### config.mk
export PLATFORM = asap7
export DESIGN_NAME = vend_payout_ctrl
export DESIGN_NICKNAME = d
export VERILOG_FILES = /design/src/rtl/vend_payout_ctrl.sv
export SDC_FILE = /design/constraint.sdc
export NUM_CORES = 1
export LEC_CHECK = 0
export BUFFER_PORTS_ARGS = -buffer_cell BUFx4_ASAP7_75t_R
export CELL_PAD_IN_SITES_DETAIL_PLACEMENT = 2
export CELL_PAD_IN_SITES_GLOBAL_PLACEMENT = 2
export CORE_MARGIN = 1
export CORE_UTILIZATION = 35
export CORNER = BC
export DETAILED_ROUTE_END_ITERATION = 8
export PLACE_DENSITY_LB_ADDON = 0.1
export REMOVE_ABC_BUFFERS = 1
export SLEW_MARGIN = 30
export SYNTH_ARGS = -nofsm -noshare
export SYNTH_HDL_FRONTEND = slang
export SYNTH_SLANG_ARGS = --single-unit
### constraint.sdc
# times in ps, capacitances in fF
create_clock -name clk -period 290 [get_ports clk]
set_clock_uncertainty 20 [all_clocks]
set_input_delay 14.5 -clock clk [delete_from_list [all_inputs] [get_ports clk]]
set_output_delay 14.5 -clock clk [all_outputs]
set_load 3 [all_outputs]
### src/rtl/vend_payout_ctrl.sv
// vend_payout_ctrl: coin-accepting, candy-vending, change-paying controller.
//
// Coins are taken through a valid/ready handshake and accumulate as credit.
// When credit reaches PRICE the candy dispenser is requested. Change, or a
// cancel refund, is then paid one coin at a time using greedy 25/10/5
// selection drawn from per-denomination inventory counters.
//
// Ports:
//   clk, reset            clock and synchronous active-high reset
//   coin_valid, coin      coin slot handshake (00 cancel, 01=5, 10=10, 11=25)
//   coin_ready            slot accepts a coin/cancel this cycle
//   credit                accumulated credit
//   busy                  transaction in progress (VEND or PAY)
//   candy_req/candy_ack   dispenser request/completion
//   coin_out_req/_sel/_ack hopper request, denomination, completion
//   refill                reload all inventories to INV_INIT
//   inv_5, inv_10, inv_25 coin inventory counts
//   err_nochange          one-cycle pulse when change could not be completed
module vend_payout_ctrl #(
  parameter int PRICE    = 30,
  parameter int CW       = 6,
  parameter int INV_W    = 4,
  parameter int INV_INIT = 8
) (
  input  logic             clk,
  input  logic             reset,
  input  logic             coin_valid,
  input  logic [1:0]       coin,
  output logic             coin_ready,
  output logic [CW-1:0]    credit,
  output logic             busy,
  output logic             candy_req,
  input  logic             candy_ack,
  output logic             coin_out_req,
  output logic [1:0]       coin_out_sel,
  input  logic             coin_out_ack,
  input  logic             refill,
  output logic [INV_W-1:0] inv_5,
  output logic [INV_W-1:0] inv_10,
  output logic [INV_W-1:0] inv_25,
  output logic             err_nochange
);

  typedef enum logic [1:0] {S_COLLECT, S_VEND, S_PAY} state_t;

  localparam logic [CW-1:0]    PRICE_C = CW'(PRICE);
  localparam logic [INV_W-1:0] INV_RST = INV_W'(INV_INIT);
  localparam logic [INV_W-1:0] INV_MAX = '1;

  function automatic logic [CW-1:0] coin_value(input logic [1:0] c);
    case (c)
      2'b01:   return CW'(5);
      2'b10:   return CW'(10);
      2'b11:   return CW'(25);
      default: return '0;
    endcase
  endfunction

  function automatic logic [INV_W-1:0] sat_inc(input logic [INV_W-1:0] v);
    return (v == INV_MAX) ? v : v + 1'b1;
  endfunction

  state_t           state_q, state_d;
  logic [CW-1:0]    credit_q, credit_d;
  logic [CW-1:0]    rem_q, rem_d;
  logic             candy_req_q, candy_req_d;
  logic             req_q, req_d;
  logic [1:0]       sel_q, sel_d;
  logic             err_q, err_d;
  logic             ready_q, ready_d;
  logic             busy_q, busy_d;
  logic [INV_W-1:0] inv5_q, inv5_d, inv10_q, inv10_d, inv25_q, inv25_d;

  logic             accept;
  logic [CW-1:0]    credit_sum;
  logic [CW-1:0]    sel_val;
  logic [1:0]       pick_sel;

  assign accept     = coin_valid & ready_q;
  assign credit_sum = credit_q + coin_value(coin);
  assign sel_val    = coin_value(sel_q);

  // Greedy change choice: largest denomination that fits and is in stock.
  always_comb begin
    pick_sel = 2'b00;
    if (rem_q >= CW'(25) && inv25_q != '0)      pick_sel = 2'b11;
    else if (rem_q >= CW'(10) && inv10_q != '0) pick_sel = 2'b10;
    else if (rem_q >= CW'(5) && inv5_q != '0)   pick_sel = 2'b01;
  end

  always_comb begin
    state_d     = state_q;
    credit_d    = credit_q;
    rem_d       = rem_q;
    candy_req_d = candy_req_q;
    req_d       = req_q;
    sel_d       = sel_q;
    err_d       = 1'b0;
    inv5_d      = inv5_q;
    inv10_d     = inv10_q;
    inv25_d     = inv25_q;

    case (state_q)
      S_COLLECT: begin
        if (accept && coin != 2'b00) begin
          credit_d = credit_sum;
          case (coin)
            2'b01:   inv5_d  = sat_inc(inv5_q);
            2'b10:   inv10_d = sat_inc(inv10_q);
            default: inv25_d = sat_inc(inv25_q);
          endcase
          if (credit_sum >= PRICE_C) begin
            rem_d       = credit_sum - PRICE_C;
            candy_req_d = 1'b1;
            state_d     = S_VEND;
          end
        end else if (accept && credit_q != '0) begin
          rem_d    = credit_q;
          credit_d = '0;
          state_d  = S_PAY;
        end else if (refill && credit_q == '0) begin
          // A cancel with zero credit is a no-op, so it does not block refill.
          inv5_d  = INV_RST;
          inv10_d = INV_RST;
          inv25_d = INV_RST;
        end
      end
      S_VEND: begin
        if (candy_ack) begin
          candy_req_d = 1'b0;
          credit_d    = '0;
          state_d     = (rem_q == '0) ? S_COLLECT : S_PAY;
        end
      end
      S_PAY: begin
        if (req_q) begin
          if (coin_out_ack) begin
            req_d = 1'b0;
            rem_d = rem_q - sel_val;
            case (sel_q)
              2'b01:   inv5_d  = inv5_q - 1'b1;
              2'b10:   inv10_d = inv10_q - 1'b1;
              default: inv25_d = inv25_q - 1'b1;
            endcase
            if (rem_q == sel_val) state_d = S_COLLECT;
          end
        end else if (rem_q == '0) begin
          state_d = S_COLLECT;
        end else if (pick_sel != 2'b00) begin
          // Selection only happens with req low, which enforces the idle
          // cycle between consecutive coins.
          req_d = 1'b1;
          sel_d = pick_sel;
        end else begin
          // Residue cannot be paid from stock; it is forfeited.
          err_d   = 1'b1;
          rem_d   = '0;
          state_d = S_COLLECT;
        end
      end
      default: state_d = S_COLLECT;
    endcase

    ready_d = (state_d == S_COLLECT);
    busy_d  = (state_d != S_COLLECT);
  end

  always_ff @(posedge clk) begin
    if (reset) begin
      state_q     <= S_COLLECT;
      credit_q    <= '0;
      rem_q       <= '0;
      candy_req_q <= 1'b0;
      req_q       <= 1'b0;
      sel_q       <= 2'b00;
      err_q       <= 1'b0;
      ready_q     <= 1'b1;
      busy_q      <= 1'b0;
      inv5_q      <= INV_RST;
      inv10_q     <= INV_RST;
      inv25_q     <= INV_RST;
    end else begin
      state_q     <= state_d;
      credit_q    <= credit_d;
      rem_q       <= rem_d;
      candy_req_q <= candy_req_d;
      req_q       <= req_d;
      sel_q       <= sel_d;
      err_q       <= err_d;
      ready_q     <= ready_d;
      busy_q      <= busy_d;
      inv5_q      <= inv5_d;
      inv10_q     <= inv10_d;
      inv25_q     <= inv25_d;
    end
  end

  assign coin_ready   = ready_q;
  assign credit       = credit_q;
  assign busy         = busy_q;
  assign candy_req    = candy_req_q;
  assign coin_out_req = req_q;
  assign coin_out_sel = sel_q;
  assign err_nochange = err_q;
  assign inv_5        = inv5_q;
  assign inv_10       = inv10_q;
  assign inv_25       = inv25_q;

endmodule

==> flow_metrics.tcl, run 1 <==
set metrics [dict create \
    io_buffers 32 \
    grt_pass1_vias 3497 \
    max_cap_viol_count 0 \
    final_area_um2 51.9 \
    routed_wirelength_um 1190 \
    setup_violations 1 \
    area_delta_synth_final_pct 18.6 \
    vias 3594 \
    routedWlPerCell_um 2.31 \
    violations "setup timing" \
    status "complete, but fails checks" \
    p_sw_mw 0.294 \
    core_area_um2 123 \
    cp_cell_sequence "INVx3 > NAND2x2 > FAx1 > INVx1 > AO21x1 > OA211x2 > INVx1 > AO32x1 > FAx1 > XOR2x2 > AO32x1 > OR3x1 > OA221x2" \
    drive_above_1_share_pct 45.2 \
    reg2reg_from "coin_out_sel[0]$_SDFFE_PP0P_" \
    r2r_slack_ps -11 \
    power_frac_comb_pct 50.6 \
    min_to "inv_10[0]$_SDFFE_PP0P_" \
    yosysUniqueCellTypes 47 \
    cp_top_family "compound AO/OA/AOI/OAI gates" \
    grt_pass1_wl_um 1850 \
    fillerInstances 823 \
    synth_top_area_cell "DFFHQNx1" \
    grt_max_degree 17 \
    ys_ff_latch 33 \
    p_leak_nw 37.4 \
    r2r_end "rem_q[5]$_SDFFE_PP0P_" \
    cts_root_buf "BUFx4" \
    seq_power_share_pct 29.4 \
    cts_tree "done" \
    multiInputGateArea_um2 29.1 \
    io_pins 33 \
    groute.usage.overall_pct 8.44 \
    drcViolationCount 0 \
    worstMarginPinSlew_ps 95.3 \
    final_cells 516 \
    initial_core_util_pct 35.6 \
    min_period_ps 301 \
    fmax_ghz 3.32 \
    clock_sinks 33 \
    whs_ps 3.08 \
    dp_cells 497 \
    synth_flop_cell "DFFHQNx1" \
    startpoint_type "register" \
    max_stage_delay_ps 52 \
    gp_congestion 0.552 \
    dieArea_um2 174 \
    yosys_warnings 1 \
    rows 41 \
    clk_pin_slew_ps 17 \
    worstSetupPathType "register to register" \
    yosysSeqAreaShare_pct 22.0 \
    path_max_fanout 3 \
    place_area_um2 50.0 \
    clock_power_share_pct 20.0 \
    worst_setup_path_end_kind "register" \
    netlist_area_um2 43.8 \
    relSlewSlack_pct 70.2 \
    fin_crit_sh_pct 104 \
    required_ps 312 \
    min_path_cells 5 \
    pre_cts_slack_ps -15.7 \
    worstSkewPairLatency_ps 43 \
    swShare_pct 37.1 \
    rsz0062_at_grt "true" \
    hp-class "primary input to register" \
    die_h_um 13.2 \
    peakVddDrop_mv 4.49 \
    p_per_area_nw_per_um2 15200 \
    rr_worst_depth 13 \
    fp.dieW_um 13.2 \
    synth_common_cells "INVx1 (40), DFFHQNx1 (33), AO21x1 (32), AND2x2 (25), AND3x1 (22)" \
    seq_area_um2 9.64 \
    hpwl_um 920 \
    min_from "refill" \
    final_antenna_net_count 0 \
    viasPerCell 6.97 \
    slew_viol_final 0 \
    crit_buf_inv 3 \
    first_iter_violations 53 \
    synth_top_cell_area_share_pct 22.0 \
    firstDrtPassIters 2 \
    crit_path_top_delay_cell "DFFHQNx2" \
    cp.arrival_ps 323 \
    syn_inst 375 \
    fin_nets 445 \
    overflow 0 \
    fin_ws_ps -11.0 \
    internal-power_mw 0.497 \
    ctsHtreeMaxLevel 2 \
    synth_area_leaders "DFFHQNx1 (22%), AO21x1 (6.4%), AND2x2 (5.0%), AND3x1 (4.4%), XNOR2x2 (4.4%)" \
    diodes 0 \
    numCtsBuffers 5 \
    synth.most_common_cell "INVx1" \
    clk_path_buf_depth 2 \
    async_reset_ff_share_pct 0 \
    avgSynthCellArea_um2 0.117 \
    hold_viol_final 0 \
]
through the flow:
stage	TNS [ps]	util (%)	total power, mW
4_1_cts	-7.20	42.1	0.795
3_5_place_dp	-16.7	40.6	0.635
3_3_place_gp	-9.95	40.6	0.632
5_1_grt	-23.6	42.2	0.820
6_report	-11.0	42.2	0.791
2_1_floorplan	-206	-	0.542
registers in the layout, indices dropped and copies added (netlist names):
| signal | flops |
|---|---|
| credit | 6 |
| rem_q | 6 |
| inv_10 | 4 |
| inv_25 | 4 |
| inv_5 | 4 |
| coin_out_sel | 2 |
| state_q | 2 |
| busy | 1 |
| candy_req | 1 |
| coin_out_req | 1 |
| coin_ready | 1 |
| err_nochange | 1 |
placed cells by master, fill, tap and decap left out, types with 5 or more instances in the layout:
| cell type | count |
|---|---|
| AND2x2 | 25 |
| OR3x1 | 21 |
| AO21x1 | 32 |
| OR4x1 | 6 |
| NOR2x1 | 17 |
| DFFHQNx1 | 32 |
| INVx2 | 6 |
| AND4x1 | 10 |
| BUFx4 | 37 |
| OA211x2 | 15 |
| OA21x2 | 10 |
| OAI21x1 | 5 |
| BUFx3 | 37 |
| BUFx2 | 10 |
| AO222x2 | 5 |
| NAND2x1 | 17 |
| XNOR2x2 | 12 |
| INVx1 | 39 |
| OAI22x1 | 5 |
| AND3x1 | 22 |
| OR2x2 | 7 |
| AOI21x1 | 10 |
worst min-delay path: stages:
cell and delay [ps]:
BUFx4 15, AO21x2 17, NAND2x2 11, NAND2x1 10, AOI21x1 8
routing by layer:
metal / track usage (%) / wire (um) / share of wire (%)
M6: 0 / 0 / 0
M7: 0 / 0 / 0
M3: 17.6 / 603 / 51
M4: 1.58 / 37 / 3.1
M2: 19.3 / 526 / 44
M5: 2.41 / 26 / 2.2
power by group through the flow:
stage / Sequential, mW / Combinational [mW] / Clock [mW]
2_1_floorplan: 0.250 / 0.293 / 0
3_3_place_gp: 0.238 / 0.394 / 0
3_5_place_dp: 0.239 / 0.396 / 0
4_1_cts: 0.233 / 0.401 / 0.161
5_1_grt: 0.234 / 0.418 / 0.167
6_report: 0.232 / 0.400 / 0.158
what timing repair did:
item                       CTS  global route
pin swaps                    0             4
setup buffers                1             1
hold endpoints to repair    14             0
gates resized for setup      2             1
hold buffers                 9             0
setup endpoints to repair    1             3
final cells by class:
cell class / count / share of cell area (%)
multi-input cells: 264 / 56.0
flip-flops and latches: 33 / 18.6
repair buffers: 79 / 14.1
inverters: 50 / 4.72
well taps: 82 / 4.60
clock buffers: 8 / 2.02
cells by family (layout without fill, tap and decap cells):
logic type,Yosys count,count (layout),share of synthesized area (%)
XOR/XNOR,15,15,5.49
AND/OR/NAND/NOR,140,140,30.0
AO/OA/AOI/OAI,105,105,28.9
buffers and inverters,78,137,11.7
adder cells (fa/ha/maj),4,4,1.86
flip-flops,33,33,22.0
how the worst max path moves through the flow:
stage | end | cells past startpoint | start
floorplan | rem_q[5]$_SDFFE_PP0P_ | 13 | coin_out_sel[0]$_SDFFE_PP0P_
global placement | rem_q[5]$_SDFFE_PP0P_ | 13 | coin_out_sel[0]$_SDFFE_PP0P_
detailed placement | rem_q[5]$_SDFFE_PP0P_ | 13 | coin_out_sel[0]$_SDFFE_PP0P_
CTS | rem_q[5]$_SDFFE_PP0P_ | 13 | coin_out_sel[0]$_SDFFE_PP0P_
global route | rem_q[5]$_SDFFE_PP0P_ | 13 | coin_out_sel[0]$_SDFFE_PP0P_
finish | rem_q[5]$_SDFFE_PP0P_ | 13 | coin_out_sel[0]$_SDFFE_PP0P_
No activity file was read; power rests on OpenSTA's default activity.
==> inputs of run 2 (changes only) <==
--- a/config.mk
+++ b/config.mk
@@ -6,4 +6,5 @@
 export NUM_CORES = 1
 export LEC_CHECK = 0
+export ABC_CLOCK_PERIOD_IN_PS = 290
 export BUFFER_PORTS_ARGS = -buffer_cell BUFx4_ASAP7_75t_R
 export CELL_PAD_IN_SITES_DETAIL_PLACEMENT = 2
==> constraint.sdc (replaced) <==
# times in ps, capacitances in fF
create_clock -name clk -period 290 [get_ports clk]
set_clock_uncertainty 20 [all_clocks]
set_input_delay 58 -clock clk [delete_from_list [all_inputs] [get_ports clk]]
set_output_delay 58 -clock clk [all_outputs]
set_load 3 [all_outputs]
==> run 2 against run 1 <==
Compared with the run above:
- the flow still finishes with violations (setup timing)
- critical path depth is the same
- combinational power grew 4%
- fmax shrank 0.51%
- clock power shrank 27%
- final area grew 1.0%
- non-clock buffer count grew 7
==> flow_metrics.tcl, run 2 (synthesis gave the netlist of run 1 again) <==
set metrics [dict create \
    numCtsBuffers 5 \
    routedWlPerCell_um 2.22 \
    rows 41 \
    cp.arrival_ps 323 \
    peakVddDrop_mv 3.86 \
    final_antenna_net_count 0 \
    cts_root_buf "BUFx4" \
    final_common_cell "BUFx3" \
    worstMarginPinSlew_ps 74.3 \
    overflow 0 \
    crit_path_top_delay_cell "DFFHQNx2" \
    grt_pass1_wl_um 1840 \
    fin_ws_ps -12.5 \
    fin_crit_sh_pct 104 \
    cp_cell_sequence "INVx3 > NAND2x2 > FAx1 > INVx1 > AO21x1 > OA211x2 > INVx1 > AO32x1 > FAx1 > XOR2x2 > AO32x1 > OR3x1 > OA221x2" \
    clk_path_buf_depth 2 \
    area_delta_synth_final_pct 19.8 \
    core_area_um2 123 \
    worstSetupPathType "register to register" \
    diodes 0 \
    final_area_um2 52.5 \
    io_buffers 32 \
    min_period_ps 302 \
    grt_pass1_vias 3551 \
    firstDrtPassIters 2 \
    hpwl_um 946 \
    groute.usage.overall_pct 8.27 \
    rr_worst_depth 13 \
    path_max_fanout 3 \
    slew_viol_final 0 \
    fillerInstances 827 \
    die_h_um 13.2 \
    startpoint_type "register" \
    ctsHtreeMaxLevel 2 \
    viasPerCell 6.98 \
    pre_cts_slack_ps -43.4 \
    max_cap_viol_count 0 \
    final_cells 522 \
    r2r_end "rem_q[5]$_SDFFE_PP0P_" \
    p_per_area_nw_per_um2 14600 \
    r2r_slack_ps -12 \
    cts_tree "done" \
    drcViolationCount 0 \
    total_power_mw 0.764 \
    io_pins 33 \
    p_leak_nw 37.9 \
    violations "setup timing" \
    max_stage_delay_ps 52 \
    min_path_cells 2 \
    initial_core_util_pct 35.6 \
    place_area_um2 51.2 \
    reg2reg_from "coin_out_sel[0]$_SDFFE_PP0P_" \
    status "complete, but fails checks" \
    fin_nets 452 \
    hold_viol_final 0 \
    fp.dieW_um 13.2 \
    clock_sinks 33 \
    clk_pin_slew_ps 16 \
    fmax_ghz 3.31 \
    fin_util_pct 42.6 \
    hp-class "primary input to register" \
    drive_above_1_share_pct 46.1 \
    final_cell_mix "BUFx3 (52), INVx1 (39), BUFx4 (37)" \
    relSlewSlack_pct 76.8 \
    setup_violations 1 \
    min_to "inv_25[0]$_SDFFE_PP0P_" \
    rsz0062_at_grt "true" \
    gp_congestion 0.521 \
    min_from "reset" \
    first_iter_violations 39 \
    dieArea_um2 174 \
    worstSkewPairLatency_ps 42 \
    required_ps 311 \
    grt_max_degree 21 \
    routed_wirelength_um 1160 \
    dp_cells 511 \
    whs_ps 16.0 \
    vias 3641 \
    tns_ps -12.5 \
    worst_setup_path_end_kind "register" \
]
## run 2: cell types whose count changed in the layout (fill, tap and decap cells not counted)
cell / previous run / this run
BUFx6f: 1 / 2
BUFx4f: 0 / 1
AO21x2: 2 / 3
AND2x2: 25 / 24
BUFx12: 2 / 0
BUFx2: 10 / 1
AO21x1: 32 / 31
BUFx3: 37 / 52
AND2x4: 2 / 3
## run 2: timing repair
action                                  in CTS  in global routing
endpoints found under the setup margin       1                  6
hold buffers                                 0                  0
setup buffers                                0                  4
gates resized for setup                      2                  4
pin swaps                                    0                  6
gates cloned                                 0                  0
## run 2: metal layers
metal	wire length [um]	up-vias	global-route usage, %
M5	24	0	1.87
M1	-	1430	-
M2	518	2065	19.8
M3	575	117	17.0
M7	0	-	0
M6	0	0	0
M4	42	29	1.38
## run 2: worst max path at each step
stage	from	endpoint	slack, ps
floorplan	coin_out_sel[0]$_SDFFE_PP0P_	rem_q[5]$_SDFFE_PP0P_	-42
global placement	coin[0]	rem_q[2]$_SDFFE_PP0P_	-39
detailed placement	coin[0]	rem_q[2]$_SDFFE_PP0P_	-43
CTS	coin_out_sel[0]$_SDFFE_PP0P_	rem_q[5]$_SDFFE_PP0P_	-10
global route	coin_out_sel[0]$_SDFFE_PP0P_	rem_q[5]$_SDFFE_PP0P_	-19
finish	coin_out_sel[0]$_SDFFE_PP0P_	rem_q[5]$_SDFFE_PP0P_	-12
## run 2: where the power goes
group / total [mW] / switching [mW] / internal [mW] / leakage [nW]
clock: 0.115 / 0.0613 / 0.0540 / 0.511
sequential: 0.231 / 0.0258 / 0.206 / 5.29
combinational: 0.417 / 0.203 / 0.214 / 32.1
## run 2: cell type report
class                      count  area, um2  share of cell area [%]
inverter                      50       2.45                    4.67
multi-input combinational    264       29.2                    55.6
sequential                    33       9.64                    18.4
timing repair buffer          86       8.11                    15.5
tap                           82       2.39                    4.56
clock buffer                   7      0.700                    1.33
## run 2: worst max-delay path: cells and delay by family, from the launching register on
kind / cells / cell delay (ps)
XOR/XNOR: 1 / 23
flip-flops: 1 / 52
adder cells (fa/ha/maj): 2 / 36
buffers and inverters: 3 / 31
AND/OR/NAND/NOR: 2 / 30
AO/OA/AOI/OAI: 5 / 108
==> inputs of run 3 (changes only) <==
- ABC_AREA: unset -> 1
- ABC_CLOCK_PERIOD_IN_PS: 290 -> 324
- CORE_MARGIN: 1 -> unset
- CORE_UTILIZATION: 35 -> 38
- clock period: 290 -> 324 ps (I/O delays scaled with it)
==> run 3 against run 2 <==
Compared with the run above:
- the run now ends clean
- count of clock-buffer cells in the layout is 1 higher
- sequential power about the same
- cell count shrank 8.8%
- via count shrank 17%
- register-to-register slack better by 37 ps
- synthesized cell count fell by 4.0%
- flip-flop and latch count unchanged
- sequential share of layout area is 2.0 points higher
- critical endpoint is now rem_q[2]$_SDFFE_PP0P_
- highest routed layer unchanged
==> flow_metrics.tcl, run 3 <==
set metrics [dict create \
    wl_m3_um 460 \
    p_per_area_nw_per_um2 16500 \
    synth_area_leaders "DFFHQNx1 (24%), NOR2x1 (11%), AO21x1 (6.9%), AOI21x1 (5.8%), INVx1 (5.8%)" \
    io_pins 33 \
    highest_layer "M5" \
    drcViolationCount 0 \
    fillerInstances 720 \
    worstSetupPathType "register to register" \
    path_max_fanout 9 \
    status "finished, final reports clean" \
    min_path_cells 2 \
    post-cts-setup-buffers 0 \
    synth.most_common_cell "INVx1" \
    hpwl_um 795 \
    clock_sinks 33 \
    min_from "reset" \
    routedWlPerCell_um 2.01 \
    fin_crit_sh_pct 92.5 \
    area_delta_synth_final_pct 17.2 \
    fin_ws_ps 24.2 \
    first_iter_violations 45 \
    required_ps 335 \
    rr_worst_depth 16 \
    cp.arrival_ps 311 \
    multiInputGateArea_um2 26.9 \
    yosysUniqueCellTypes 33 \
    hold_buffers 0 \
    hold_viol_final 0 \
    p_leak_nw 32.1 \
    clk_pin_slew_ps 28 \
    overflow 0 \
    grt_pass1_vias 3059 \
    routed_wirelength_um 955 \
    clk_path_buf_depth 2 \
    dieArea_um2 151 \
    p_sw_mw 0.306 \
    core_area_um2 102 \
    worst_setup_path_end_kind "register" \
    ys_ff_latch 33 \
    groute.usage.overall_pct 8.10 \
    cts_tree "done" \
    peakVddDrop_mv 4.60 \
    firstDrtPassIters 4 \
    synth_top_area_cell "DFFHQNx1" \
    numCtsBuffers 5 \
    reg2reg_from "credit[0]$_SDFFE_PP0P_" \
    min_to "inv_5[0]$_SDFFE_PP0P_" \
    yosysSeqAreaShare_pct 23.9 \
    worstMarginPinSlew_ps 70.9 \
    max_cap_viol_count 0 \
    async_reset_ff_share_pct 0 \
    vias 3030 \
    hp-class "primary input to register" \
    r2r_end "rem_q[2]$_SDFFE_PP0P_" \
    startpoint "credit[0]$_SDFFE_PP0P_" \
    dr_wl_m4_um 49 \
    viasPerCell 6.37 \
    min_period_ps 300 \
    io_buffers 32 \
    startpoint_type "register" \
    initial_core_util_pct 39.3 \
    final_cell_mix "INVx1 (53), NOR2x1 (49), DFFHQNx1 (33)" \
    fin_nets 413 \
    ctsHtreeMaxLevel 2 \
    rows 37 \
    yosys_warnings 1 \
    internal-power_mw 0.475 \
    final_antenna_net_count 0 \
    place_area_um2 46.0 \
    syn_inst 360 \
    cts_root_buf "BUFx2" \
    avgSynthCellArea_um2 0.112 \
    drive_above_1_share_pct 34.6 \
    final_common_cell "INVx1" \
    fmax_ghz 3.34 \
    synth_flop_cell "DFFHQNx1" \
    die_h_um 12.3 \
    fp.dieW_um 12.3 \
    final_area_um2 47.3 \
    m2_length_um 421 \
    slew_viol_final 0 \
    seq_area_um2 9.62 \
    grt_max_degree 19 \
    pre_cts_slack_ps -6.18 \
    r2r_slack_ps 24 \
    power_frac_comb_pct 49.6 \
    rsz0062_at_grt "false" \
    grt_pass1_wl_um 1530 \
    swShare_pct 39.2 \
    setup_violations 0 \
    synth_common_cells "INVx1 (53), NOR2x1 (49), DFFHQNx1 (33), AO21x1 (32), NAND2x1 (23)" \
    clock_power_share_pct 20.8 \
    diodes 0 \
    gp_congestion 0.544 \
    seq_power_share_pct 29.6 \
    relSlewSlack_pct 77.8 \
    synth_top_cell_area_share_pct 23.9 \
    netlist_area_um2 40.3 \
    worstSkewPairLatency_ps 41 \
    ctsResizeCount 0 \
]
## run 3: cell types whose count changed in the layout (fill, tap and decap cells not counted), sizes merged, moves of 9 or more
cell   before  now
XOR2        3   13
NOR2       19   54
AND4       11    2
OA21       10   21
OA211      15    1
AOI21      10   20
XNOR2      12    3
BUF        93   49
INV        50   66
OR3        21    2
## run 3: cells by family (layout without fill, tap and decap cells)
logic type                 count (synthesis)  count (layout)  share of synthesized area [%]
AOI/OAI and AO/OA                         96              96                           25.5
xor gates and xnor gates                  16              16                           6.37
adders and majority gates                  6               6                           2.68
buffers and inverters                     73             115                           9.33
DFF                                       33              33                           23.9
and+or+nand+nor                          136             136                           32.3
## run 3: stage by stage
stage	std cells	hold slack, ps	TNS (ps)	power (mW)	utilization, %
after floorplan	353	27.6	0	0.548	-
after global placement	468	32.6	0	0.623	44.9
after detailed placement	468	32.7	-29.7	0.627	44.9
after CTS	476	24.7	0	0.787	46.1
after global routing	476	23.6	0	0.811	46.1
final	476	25.3	0	0.781	46.1
## run 3: final cells by class
class	count	area share (%)
sequential	33	20.4
clock buffer	8	2.68
tap	74	4.57
timing repair buffer	41	8.70
inverter	66	6.70
multi-input combinational	254	57.0
## run 3: critical path, stage by stage, from the launching register on
cell and delay [ps]:
DFFHQNx1 47, INVx2 14, NAND2x1 11, AOI21x1 17
INVx4 8, FAx1 21, INVx1 11, MAJx2 21
NAND2x1 12, AO21x1 16, NAND2x1 12, AOI21x1 19
AOI21x1 11, BUFx6f 19, INVx4 9, NOR2x1 9
NOR2x1 9
## run 3: layer usage
layer	global-route usage, %	vias to the layer above
M7	0	-
M6	0	0
M5	1.92	0
M4	2.07	22
M3	16.4	86
M2	18.9	1695
M1	-	1227
## run 3: worst max-delay path by stage
| stage | end | slack [ps] |
|---|---|---|
| 6_report | rem_q[2]$_SDFFE_PP0P_ | 24 |
| 3_5_place_dp | rem_q[5]$_SDFFE_PP0P_ | -6 |
| 3_3_place_gp | rem_q[5]$_SDFFE_PP0P_ | 0.05 |
| 4_1_cts | rem_q[2]$_SDFFE_PP0P_ | 24 |
| 2_1_floorplan | rem_q[3]$_SDFFE_PP0P_ | 11 |
| 5_1_grt | rem_q[1]$_SDFFE_PP0P_ | 13 |
## run 3: power by group through the flow
stage	clock network, mW	registers [mW]	logic (mW)
floorplan	0	0.233	0.315
global placement	0	0.238	0.385
detailed placement	0	0.238	0.389
CTS	0.165	0.232	0.391
global route	0.170	0.234	0.407
finish	0.163	0.231	0.387
